===== src/rtl/serial_mag_compare_pkg.sv =====
// Shared definitions for the serial magnitude comparator: FSM state encoding,
// result-flag bit positions and a helper that packs the three flags.
package serial_mag_compare_pkg;

   typedef enum logic [1:0] {
      S_IDLE = 2'd0,
      S_RUN  = 2'd1,
      S_DONE = 2'd2
   } state_t;

   localparam int RES_GT = 0;
   localparam int RES_LT = 1;
   localparam int RES_EQ = 2;
   localparam int RES_W  = 3;

   function automatic logic [RES_W-1:0] pack_result(input logic gt, input logic lt, input logic eq);
      logic [RES_W-1:0] r;
      r         = 3'b000;
      r[RES_GT] = gt;
      r[RES_LT] = lt;
      r[RES_EQ] = eq;
      return r;
   endfunction

endpackage


===== src/rtl/serial_mag_compare_comparator_2bit.sv =====
// Combinational 2-bit unsigned digit comparator, time-shared by the serial
// magnitude comparator.
module comparator_2bit (
   input  logic [1:0] i_a,
   input  logic [1:0] i_b,
   output logic       o_gt,
   output logic       o_lt,
   output logic       o_eq
);

   assign o_gt = (i_a > i_b);
   assign o_lt = (i_a < i_b);
   assign o_eq = (i_a == i_b);

endmodule


===== src/rtl/serial_mag_compare.sv =====
// Serial magnitude comparator: walks two WIDTH-bit operands MSB digit first,
// two bits per cycle, and stops on the first unequal digit.
module serial_mag_compare
   import serial_mag_compare_pkg::*;
#(
   parameter int WIDTH = 16
) (
   input  logic             clk,
   input  logic             rst_n,
   input  logic             start,
   input  logic [WIDTH-1:0] a,
   input  logic [WIDTH-1:0] b,
   output logic             busy,
   output logic             done,
   output logic             a_gt_b,
   output logic             a_lt_b,
   output logic             a_eq_b
);

   localparam int D  = WIDTH / 2;
   localparam int CW = (D > 1) ? $clog2(D) : 1;

   state_t             r_state;
   state_t             w_next;
   logic [WIDTH-1:0]   r_sa;
   logic [WIDTH-1:0]   r_sb;
   logic [CW-1:0]      r_cnt;
   logic [RES_W-1:0]   r_flags;
   logic [RES_W-1:0]   w_flags;
   logic               r_busy;
   logic               r_done;
   logic               w_load;
   logic               w_shift;
   logic               w_gt;
   logic               w_lt;
   logic               w_eq;

   comparator_2bit u_cmp (
      .i_a  (r_sa[WIDTH-1 -: 2]),
      .i_b  (r_sb[WIDTH-1 -: 2]),
      .o_gt (w_gt),
      .o_lt (w_lt),
      .o_eq (w_eq)
   );

   // Next-state, datapath control and next result flags
   always_comb begin
      w_next  = r_state;
      w_load  = 1'b0;
      w_shift = 1'b0;
      w_flags = r_flags;
      case (r_state)
         S_IDLE, S_DONE: begin
            if (start) begin
               w_next = S_RUN;
               w_load = 1'b1;
            end else begin
               w_next = S_IDLE;
            end
         end
         S_RUN: begin
            if (!w_eq) begin
               w_next  = S_DONE;
               w_flags = pack_result(w_gt, w_lt, 1'b0);
            end else if (r_cnt == {CW{1'b0}}) begin
               w_next  = S_DONE;
               w_flags = pack_result(1'b0, 1'b0, 1'b1);
            end else begin
               w_next  = S_RUN;
               w_shift = 1'b1;
            end
         end
         default: begin
            w_next = S_IDLE;
         end
      endcase
   end

   // State, operand shifters, digit counter and registered outputs
   always_ff @(posedge clk or negedge rst_n) begin
      if (!rst_n) begin
         r_state <= S_IDLE;
         r_sa    <= {WIDTH{1'b0}};
         r_sb    <= {WIDTH{1'b0}};
         r_cnt   <= {CW{1'b0}};
         r_flags <= {RES_W{1'b0}};
         r_busy  <= 1'b0;
         r_done  <= 1'b0;
      end else begin
         r_state <= w_next;
         r_flags <= w_flags;
         r_busy  <= (w_next == S_RUN);
         r_done  <= (w_next == S_DONE);
         if (w_load) begin
            r_sa  <= a;
            r_sb  <= b;
            r_cnt <= CW'(D - 1);
         end else if (w_shift) begin
            r_sa  <= r_sa << 2'd2;
            r_sb  <= r_sb << 2'd2;
            r_cnt <= r_cnt - 1'b1;
         end
      end
   end

   assign busy   = r_busy;
   assign done   = r_done;
   assign a_gt_b = r_flags[RES_GT];
   assign a_lt_b = r_flags[RES_LT];
   assign a_eq_b = r_flags[RES_EQ];

endmodule


===== config.mk =====
export PLATFORM = asap7
export DESIGN_NAME = serial_mag_compare
export DESIGN_NICKNAME = d
export VERILOG_FILES = /design/src/rtl/serial_mag_compare_pkg.sv /design/src/rtl/serial_mag_compare_comparator_2bit.sv /design/src/rtl/serial_mag_compare.sv
export SDC_FILE = /design/constraint.sdc
export NUM_CORES = 1
export LEC_CHECK = 0
export ABC_AREA = 1
export BUFFER_PORTS_ARGS = -buffer_cell BUFx2_ASAP7_75t_R
export CAP_MARGIN = 20
export CORE_UTILIZATION = 45
export CORNER = BC
export CTS_CLUSTER_DIAMETER = 10
export DETAILED_ROUTE_END_ITERATION = 8
export GPL_TIMING_DRIVEN = 0
export MAX_ROUTING_LAYER = M5
export PLACE_DENSITY = 0.67
export SLEW_MARGIN = 20
export SYNTH_ARGS = -nofsm -noshare
export SYNTH_HDL_FRONTEND = slang
export SYNTH_SLANG_ARGS = --single-unit

===== constraint.sdc =====
# times in ps, capacitances in fF
create_clock -name clk -period 320 [get_ports clk]
set_input_delay 64 -clock clk [delete_from_list [all_inputs] [get_ports clk]]
set_output_delay 64 -clock clk [all_outputs]
set_load 2 [all_outputs]

==> results.sh, run 1 <==
export IMPL_clk_root_buffer_cell="BUFx2"
export IMPL_powerDensity_mw_per_mm2=25300
export IMPL_dr_total_vias=2451
export IMPL_nets=399
export IMPL_postSynthAreaPerCell_um2=0.133
export IMPL_drt_iter0_drc=49
export IMPL_synth_area_leaders="DFFASRHQNx1, NAND2x1, OAI21x1"
export IMPL_route_antenna_remaining_nets=0
export IMPL_die_y_um=11.1
export IMPL_placed_cell_area_um2=43.7
export IMPL_synth_distinct_cells=26
export IMPL_hold_class="input pin to flop"
export IMPL_clock_skew_ps=2.91
export IMPL_wl_per_cell_um=1.47
export IMPL_synth_top_area_share_pct=40.8
export IMPL_grt_setup_unrepaired="false"
export IMPL_ios=40
export IMPL_cp_start_kind="flop"
export IMPL_end_kind="primary output"
export IMPL_gp_congestion=0.562
export IMPL_required_ps=256
export IMPL_min_period_ps=217
export IMPL_maxCapViolCount=0
export IMPL_multiInputGateArea_um2=17.7
export IMPL_grt_total_usage_pct=9.03
export IMPL_path_clk_slew_ps=25
export IMPL_synthCells=279
export IMPL_final_cell_area_um2=44.4
export IMPL_ys_seq_area_share_pct=40.8
export IMPL_ys_flop_type="DFFASRHQNx1"
export IMPL_status="finished clean"
export IMPL_antennaDiodeCount=0
export IMPL_areaGrowthSynthToFinish_pct=19.3
export IMPL_grt_pass1_vias=2552
export IMPL_finalHoldViolations=0
export IMPL_h_tree_depth=2
export IMPL_yosys_register_bits=40
export IMPL_core_rowCount=33
export IMPL_yosys_warnings=1
export IMPL_whs_ps=35.5
export IMPL_hpwl_um=477
export IMPL_synth_top_cells_by_count="NAND2x1, DFFASRHQNx1, INVx1"
export IMPL_port_buffers=39
export IMPL_maxSlewHeadroom_pct=57.0
export IMPL_start_util_pct=46.3
export IMPL_cts_tree="done"
export IMPL_clockBufferDepth=2
export IMPL_post_cts_setup_buffers=0
export IMPL_synth_top_cell_by_area="DFFASRHQNx1"
export IMPL_dp_cells=423
export IMPL_max_vdd_ir_drop_mv=6.08
export IMPL_grt_pass1_wl_um=1110
export IMPL_fp_dieW_um=11.1
export IMPL_fp_dieArea_um2=123
export IMPL_instances_no_fill=430
export IMPL_cts_hold_buf=0
export IMPL_clock_latency_ps=39
export IMPL_drtPass1Iterations=2
export IMPL_drc=0
export IMPL_cts_made_buffers=5
export IMPL_grt_max_degree=41
export IMPL_finalPower_mw=1.12
export IMPL_coreArea_um2=80.4
export IMPL_maxSlewViolCount=0
export IMPL_drive_gt1_share_pct=21.2
export IMPL_drt_wl_total_um=632
export IMPL_cts_resized=0
export IMPL_seq_area_um2=15.2
export IMPL_leakagePower_nw=22.2
export IMPL_grt_overflow=0
export IMPL_max_freq_mhz=4610
export IMPL_numClockSinks=40
export IMPL_worst_pin_slew_ps=138
export IMPL_setup_viol_count_final=0
export IMPL_arrival_ps=153
export IMPL_synth_area_um2=37.2
export IMPL_async_flop_share_pct=100
export IMPL_cp_max_fo=10
export IMPL_routed_via_density=5.70
export IMPL_fillCellCount=491
export IMPL_finalCritPeriodShare_pct=67.8
export IMPL_path_class="flop to primary output"
export IMPL_finalSetupTns_ps=0
export IMPL_synth_most_common_cell="NAND2x1"
cell type report:
| type | count | share of cell area (%) |
|---|---|---|
| inverters | 42 | 4.53 |
| multi-input cells | 178 | 39.9 |
| clock buffers | 7 | 1.61 |
| flip-flops and latches | 40 | 34.2 |
| plain buffers | 18 | 5.12 |
| well taps | 66 | 4.33 |
| repair buffers | 39 | 6.40 |
| tie cells | 40 | 3.94 |
state kept, by name, summed over array words and instances (netlist names):
| register | flops |
|---|---|
| r_sa | 16 |
| r_sb | 16 |
| r_cnt | 3 |
| r_flags | 3 |
| busy | 1 |
| done | 1 |
per-stage QoR:
step	util (%)	setup WS (ps)
finish	55.3	103
global route	55.3	95.1
CTS	55.3	101
detailed placement	54.4	126
global placement	54.4	127
floorplan	-	152
metal layers:
layer | vias to the layer above | GRT usage [%] | routed length [um]
M1 | 996 | - | -
M2 | 1337 | 16.0 | 264
M3 | 92 | 13.7 | 307
M4 | 26 | 1.91 | 34
M5 | 0 | 2.12 | 25
M6 | 0 | - | 0
M7 | - | - | 0
cells by family (layout without fill, tap and decap cells):
family                   after synthesis  after routing  synth area share (%)
AND/OR/NAND/NOR                      109            109                  27.2
AO/OA/AOI/OAI                         64             64                  18.3
buffers and inverters                 60            106                  11.5
flip-flops                            40             40                  40.8
XOR/XNOR                               4              4                  1.80
adder cells (fa/ha/maj)                1              1                 0.353
other                                  1             40                 0.118
layout by cell type, fill, tap and decap left out:
cell type    Yosys  routed
AND2x4           1       1
AND3x1          24      24
AO21x1          23      23
AO22x1           1       1
AOI21x1          8       8
BUFx12f          2       2
BUFx2            4      48
BUFx3            3       3
BUFx4f           4       4
BUFx6f           5       5
BUFx8            0       2
DFFASRHQNx1     40      40
INVx1           38      38
INVx2            1       1
INVx3            2       2
INVx8            1       1
MAJx2            1       1
NAND2x1         64      64
NAND2x2          3       3
NAND3x1          1       1
NOR2x1          12      12
NOR2x2           2       2
NOR3x1           2       2
OAI21x1         32      32
TIEHIx1          1      40
XNOR2x1          2       2
XOR2x2           2       2
worst paths after layout:
path / slack (ps) / to / depth (start not counted) / from
min in group asynchronous: 43 / r_sa[8] / 1 / rst_n
max: 103 / busy / 4 / busy
max in group asynchronous: 245 / r_flags[2] / 1 / rst_n
min reg2reg: 39 / r_sb[0] / 1 / r_sb[0]
max reg2reg: 134 / r_sb[12] / 7 / r_cnt[0]
min: 35 / r_sb[1] / 3 / b[1]
worst max-delay path: stages, from the launching register on:
cell and delay, ps:
DFFASRHQNx1 46, BUFx6f 19, BUFx2 24, INVx1 9, BUFx2 15
report_power, final:
part	switching, mW	internal (mW)	leakage, nW
sequential	0.0504	0.296	4.52
combinational	0.399	0.269	17.1
clock	0.0591	0.0492	0.522
(Power assumes the default switching activity.)
==> inputs of run 2 (changes only) <==
- PLACE_DENSITY: 0.67 -> 0.69
- clock period: 320 -> 180 ps (I/O delays scaled with it)
==> run 2 against run 1 <==
Clock-buffer cell count is the same. Clock power increased by 81%. First-iteration DRC count increased by 16%. Power grew 84%. Wire length is 3.2% higher. Sequential share of layout area fell by 0.65 points.
==> results.sh, run 2 (synthesized netlist as in run 1, its figures left out) <==
export IMPL_status="finished clean"
export IMPL_powerDensity_mw_per_mm2=45600
export IMPL_maxSlewHeadroom_pct=58.0
export IMPL_drive_gt1_share_pct=22.6
export IMPL_cp_max_fo=10
export IMPL_layout_commonest_cell="NAND2x1"
export IMPL_instances_no_fill=437
export IMPL_min_period_ps=178
export IMPL_cp_common_cell="NAND2x1"
export IMPL_cp_slowest_stage_delay_ps=56
export IMPL_start_util_pct=46.3
export IMPL_grt_setup_unrepaired="true"
export IMPL_drt_iter0_drc=57
export IMPL_fp_dieArea_um2=123
export IMPL_arrival_ps=204
export IMPL_grt_max_degree=41
export IMPL_clock_latency_ps=40
export IMPL_die_y_um=11.1
export IMPL_cp_top_family="flip-flops"
export IMPL_route_antenna_remaining_nets=0
export IMPL_cts_made_buffers=5
export IMPL_core_rowCount=33
export IMPL_wl_per_cell_um=1.49
export IMPL_fin_util_pct=56.3
export IMPL_fillCellCount=486
export IMPL_cellInternalPower_mw=1.15
export IMPL_coreArea_um2=80.4
export IMPL_nets=406
export IMPL_p_clk_share_pct=9.4
export IMPL_ios=40
export IMPL_hold_class="input pin to flop"
export IMPL_grt_overflow=0
export IMPL_seqPwrFrac_pct=29.6
export IMPL_crit_path_top_delay_cell="DFFASRHQNx1"
export IMPL_drc=0
export IMPL_path_class="flop to flop"
export IMPL_required_ps=206
export IMPL_worst_pin_slew_ps=135
export IMPL_areaGrowthSynthToFinish_pct=21.6
export IMPL_switching_share_pct=44.5
export IMPL_cp_num_buf_inv=1
export IMPL_grt_total_usage_pct=9.08
export IMPL_path_clk_slew_ps=27
export IMPL_finalHoldViolations=0
export IMPL_max_freq_mhz=5610
export IMPL_leakagePower_nw=23.1
export IMPL_cts_hold_buf=0
export IMPL_numClockSinks=40
export IMPL_drtPass1Iterations=4
export IMPL_end_kind="flop"
export IMPL_setup_viol_count_final=0
export IMPL_p_sw_mw=0.919
export IMPL_antennaDiodeCount=0
export IMPL_grt_pass1_wl_um=1100
export IMPL_final_cell_mix="NAND2x1, BUFx2, DFFASRHQNx1, TIEHIx1, INVx1"
export IMPL_max_vdd_ir_drop_mv=12.1
export IMPL_port_buffers=39
export IMPL_cp_cell_sequence="XOR2x2 > NOR3x1 > AOI21x1 > BUFx4f > NAND2x1 > NAND2x1"
export IMPL_grt_pass1_vias=2434
export IMPL_gp_congestion=0.568
export IMPL_reg_top3="r_sa (16), r_sb (16)"
export IMPL_fp_dieW_um=11.1
export IMPL_clk_root_buffer_cell="BUFx2"
export IMPL_cts_tree="done"
export IMPL_hpwl_um=476
export IMPL_dp_cells=423
export IMPL_maxSlewViolCount=0
export IMPL_clock_skew_ps=4.01
export IMPL_p_comb_share_pct=61.0
export IMPL_maxCapViolCount=0
export IMPL_dr_total_vias=2485
export IMPL_h_tree_depth=2
export IMPL_final_cell_area_um2=45.3
export IMPL_routed_via_density=5.69
export IMPL_cp_start_kind="flop"
export IMPL_clockBufferDepth=2
export IMPL_finalCritPeriodShare_pct=99.0
export IMPL_placed_cell_area_um2=43.7
export IMPL_drt_wl_total_um=652
-- run 2: cell count changes in the layout (fill, tap and decap cells not counted) --
cell     change
BUFx3        +6
BUFx12f      +1
BUFx6f       +1
BUFx2        -1
-- run 2: final timing paths --
| kind | cells after the start | endpoint | slack, ps | start |
|---|---|---|---|---|
| setup reg to reg | 6 | r_sb[12] | 2 | r_sa[14] |
| max in group asynchronous | 1 | r_sa[8] | 135 | rst_n |
| hold reg to reg | 1 | r_sb[0] | 40 | r_sb[0] |
| min in group asynchronous | 1 | r_sb[8] | 20 | rst_n |
| hold / removal | 3 | r_sa[1] | 7 | a[1] |
| setup / recovery | 6 | r_sb[12] | 2 | r_sa[14] |
-- run 2: repair_timing --
| action | CTS | global route |
|---|---|---|
| hold endpoints to repair | 0 | 0 |
| setup endpoints to repair | 26 | 26 |
| cloned | 0 | 0 |
| gates resized for setup | 3 | 1 |
| pin swaps | 0 | 1 |
| setup buffers | 3 | 4 |
-- run 2: area by class of cell --
type                    instances  area [um^2]  area share, %
inverters                      42         2.01           4.45
well taps                      66         1.92           4.25
repair buffers                 46         3.51           7.76
multi-input cells             178         17.7           39.1
clock buffers                   7        0.714           1.58
flip-flops and latches         40         15.2           33.5
plain buffers                  18         2.46           5.44
tie cells                      40         1.75           3.87
-- run 2: worst min-delay path: stages --
cell and delay, ps:
BUFx2 11, NAND2x1 8, OAI21x1 6
-- run 2: layer usage --
metal	vias to the layer above	GRT usage (%)	share of wire [%]	routed length, um
M1	1008	-	-	-
M2	1357	15.8	42	271
M3	95	14.3	50	326
M4	25	1.94	5.1	33
M5	0	1.81	3.1	20
M6	0	-	0	0
M7	-	-	0	0
-- run 2: stage by stage --
step	hold slack [ps]	TNS, ps	total power [mW]	setup WS [ps]
3_3_place_gp	39.2	0	1.81	2.57
4_1_cts	6.15	0	2.04	0.0843
3_5_place_dp	39.5	0	1.82	1.05
5_1_grt	3.86	-39.7	2.15	-3.04
6_report	6.67	0	2.07	1.75
2_1_floorplan	19.1	0	1.68	11.8
-- run 2: power by group through the flow --
| stage | logic (mW) | clock network (mW) | registers [mW] |
|---|---|---|---|
| 5_1_grt | 1.32 | 0.209 | 0.619 |
| 6_report | 1.26 | 0.195 | 0.611 |
| 4_1_cts | 1.23 | 0.198 | 0.612 |
| 3_5_place_dp | 1.19 | 0 | 0.628 |
| 3_3_place_gp | 1.18 | 0 | 0.626 |
| 2_1_floorplan | 1.06 | 0 | 0.620 |
==> inputs of run 3 (changes only) <==
- BUFFER_PORTS_ARGS: -buffer_cell BUFx2_ASAP7_75t_R -> default
- CORE_ASPECT_RATIO: default -> 0.9
- CTS_BUF_LIST: default -> BUFx2_ASAP7_75t_R BUFx4_ASAP7_75t_R BUFx8_ASAP7_75t_R
- DONT_BUFFER_PORTS: default -> 1
- PLACE_DENSITY: 0.69 -> 0.64
==> run 3 against run 2 <==
Clock-buffer cell count unchanged. Global-route usage barely moved. First-iteration DRC count decreased by 60%. Via count fell by 5.1%. Sequential cell count is the same. Critical path type unchanged. Worst hold slack worse by 2.6 ps. Critical path depth stayed put. Maximum frequency decreased by 0.26%. Design area fell by 6.3%. Wire length decreased by 1.1%. Non-clock buffer count fell by 35.
==> results.sh, run 3 (synthesized netlist as in run 1, its figures left out) <==
export IMPL_status="finished clean"
export IMPL_worst_pin_slew_ps=136
export IMPL_maxCapViolCount=0
export IMPL_max_vdd_ir_drop_mv=14.5
export IMPL_h_tree_depth=2
export IMPL_maxSlewViolCount=0
export IMPL_nets=371
export IMPL_min_from="a[10]"
export IMPL_final_cell_area_um2=42.4
export IMPL_critPathLaunch="r_sb[15]"
export IMPL_regToRegStartpoint="r_sb[15]"
export IMPL_grt_pass1_vias=2277
export IMPL_coreArea_um2=80.0
export IMPL_grt_total_usage_pct=9.06
export IMPL_hold_end="r_sa[10]"
export IMPL_areaGrowthSynthToFinish_pct=14.0
export IMPL_finalCritPeriodShare_pct=99.3
export IMPL_end_kind="flop"
export IMPL_fp_dieArea_um2=123
export IMPL_cts_tree="done"
export IMPL_cp_start_kind="flop"
export IMPL_die_y_um=10.6
export IMPL_setup_viol_count_final=0
export IMPL_wl_m2_um=282
export IMPL_finalPower_mw=2.00
export IMPL_fillCellCount=451
export IMPL_instances_no_fill=398
export IMPL_path_class="flop to flop"
export IMPL_grt_setup_unrepaired="true"
export IMPL_max_freq_mhz=5600
export IMPL_top_layer="M5"
export IMPL_cp_max_fo=10
export IMPL_powerDensity_mw_per_mm2=47300
export IMPL_clock_latency_ps=39
export IMPL_path_clk_slew_ps=25
export IMPL_ios=40
export IMPL_maxSlewHeadroom_pct=57.6
export IMPL_wl_per_cell_um=1.62
export IMPL_place_ws_ps=2.22
export IMPL_placed_cell_area_um2=40.7
export IMPL_reg_top3="r_sa (16), r_sb (16)"
export IMPL_fin_util_pct=53.0
export IMPL_drtPass1Iterations=3
export IMPL_drive_gt1_share_pct=14.6
export IMPL_final_cell_mix="NAND2x1, DFFASRHQNx1, TIEHIx1"
export IMPL_leakagePower_nw=21.3
export IMPL_drc=0
export IMPL_layout_commonest_cell="NAND2x1"
export IMPL_drt_wl_total_um=645
export IMPL_routed_via_density=5.93
export IMPL_timing_rr_end="r_sa[11]"
export IMPL_clockBufferDepth=2
export IMPL_whs_ps=4.05
export IMPL_ff2ff_path_depth=6
export IMPL_port_buffers=0
export IMPL_clk_root_buffer_cell="BUFx2"
export IMPL_dr_total_vias=2359
export IMPL_fp_dieW_um=11.6
export IMPL_numClockSinks=40
export IMPL_antennaDiodeCount=0
export IMPL_route_antenna_remaining_nets=0
export IMPL_grt_max_degree=41
export IMPL_hold_class="input pin to flop"
export IMPL_finalSetupTns_ps=0
export IMPL_grt_pass1_wl_um=1090
export IMPL_clock_skew_ps=3.22
export IMPL_finalHoldViolations=0
export IMPL_arrival_ps=205
export IMPL_worst_slack_ps=1.29
export IMPL_wl_m4_um=37
export IMPL_min_period_ps=179
export IMPL_core_rowCount=31
export IMPL_start_util_pct=46.5
export IMPL_gp_congestion=0.539
export IMPL_ff2ff_setup_slack_ps=1
export IMPL_drt_iter0_drc=23
export IMPL_cts_made_buffers=5
export IMPL_min_path_cells=3
export IMPL_hpwl_um=467
export IMPL_dp_cells=380
export IMPL_required_ps=207
export IMPL_wl_m3_um=288
export IMPL_grt_overflow=0
==> run 3: routing by layer <==
metal	vias to the layer above	global-route usage, %
M1	940	-
M2	1290	16.4
M3	96	12.7
M4	33	2.30
M5	0	2.75
M6	0	-
M7	-	-
==> run 3: worst max-delay path by stage <==
stage | end | depth (start not counted)
CTS | r_sa[5] | 7
global route | r_sb[4] | 6
global placement | r_sa[4] | 7
finish | r_sa[11] | 6
detailed placement | r_sa[4] | 7
floorplan | r_sa[11] | 6
==> run 3: cell type report <==
class	instances	area, um^2	share of cell area [%]
timing repair buffer	11	0.948	2.24
tie	40	1.75	4.13
clock buffer	7	0.714	1.69
tap	62	1.81	4.26
inverter	42	2.01	4.75
buffer	18	2.29	5.40
sequential	40	15.2	35.8
multi-input combinational	178	17.7	41.8
==> run 3: power breakdown <==
| part | leakage [nW] | switching [mW] | internal [mW] |
|---|---|---|---|
| combinational | 16.2 | 0.711 | 0.488 |
| clock | 0.522 | 0.107 | 0.0875 |
| sequential | 4.52 | 0.0856 | 0.526 |
==> run 3: repair_timing <==
action / 4_1_cts / 5_1_grt
hold buffers: 5 / 0
resized for setup: 1 / 0
setup buffers: 3 / 3
endpoints found under the hold margin: 44 / 0
setup endpoints to repair: 25 / 32
==> run 3: critical path: stages, from the launching register on <==
cell         delay, ps
DFFASRHQNx1         57
XOR2x2              33
NOR3x1              12
AOI21x1             18
BUFx6f              24
NAND2x1             10
NAND2x1              8
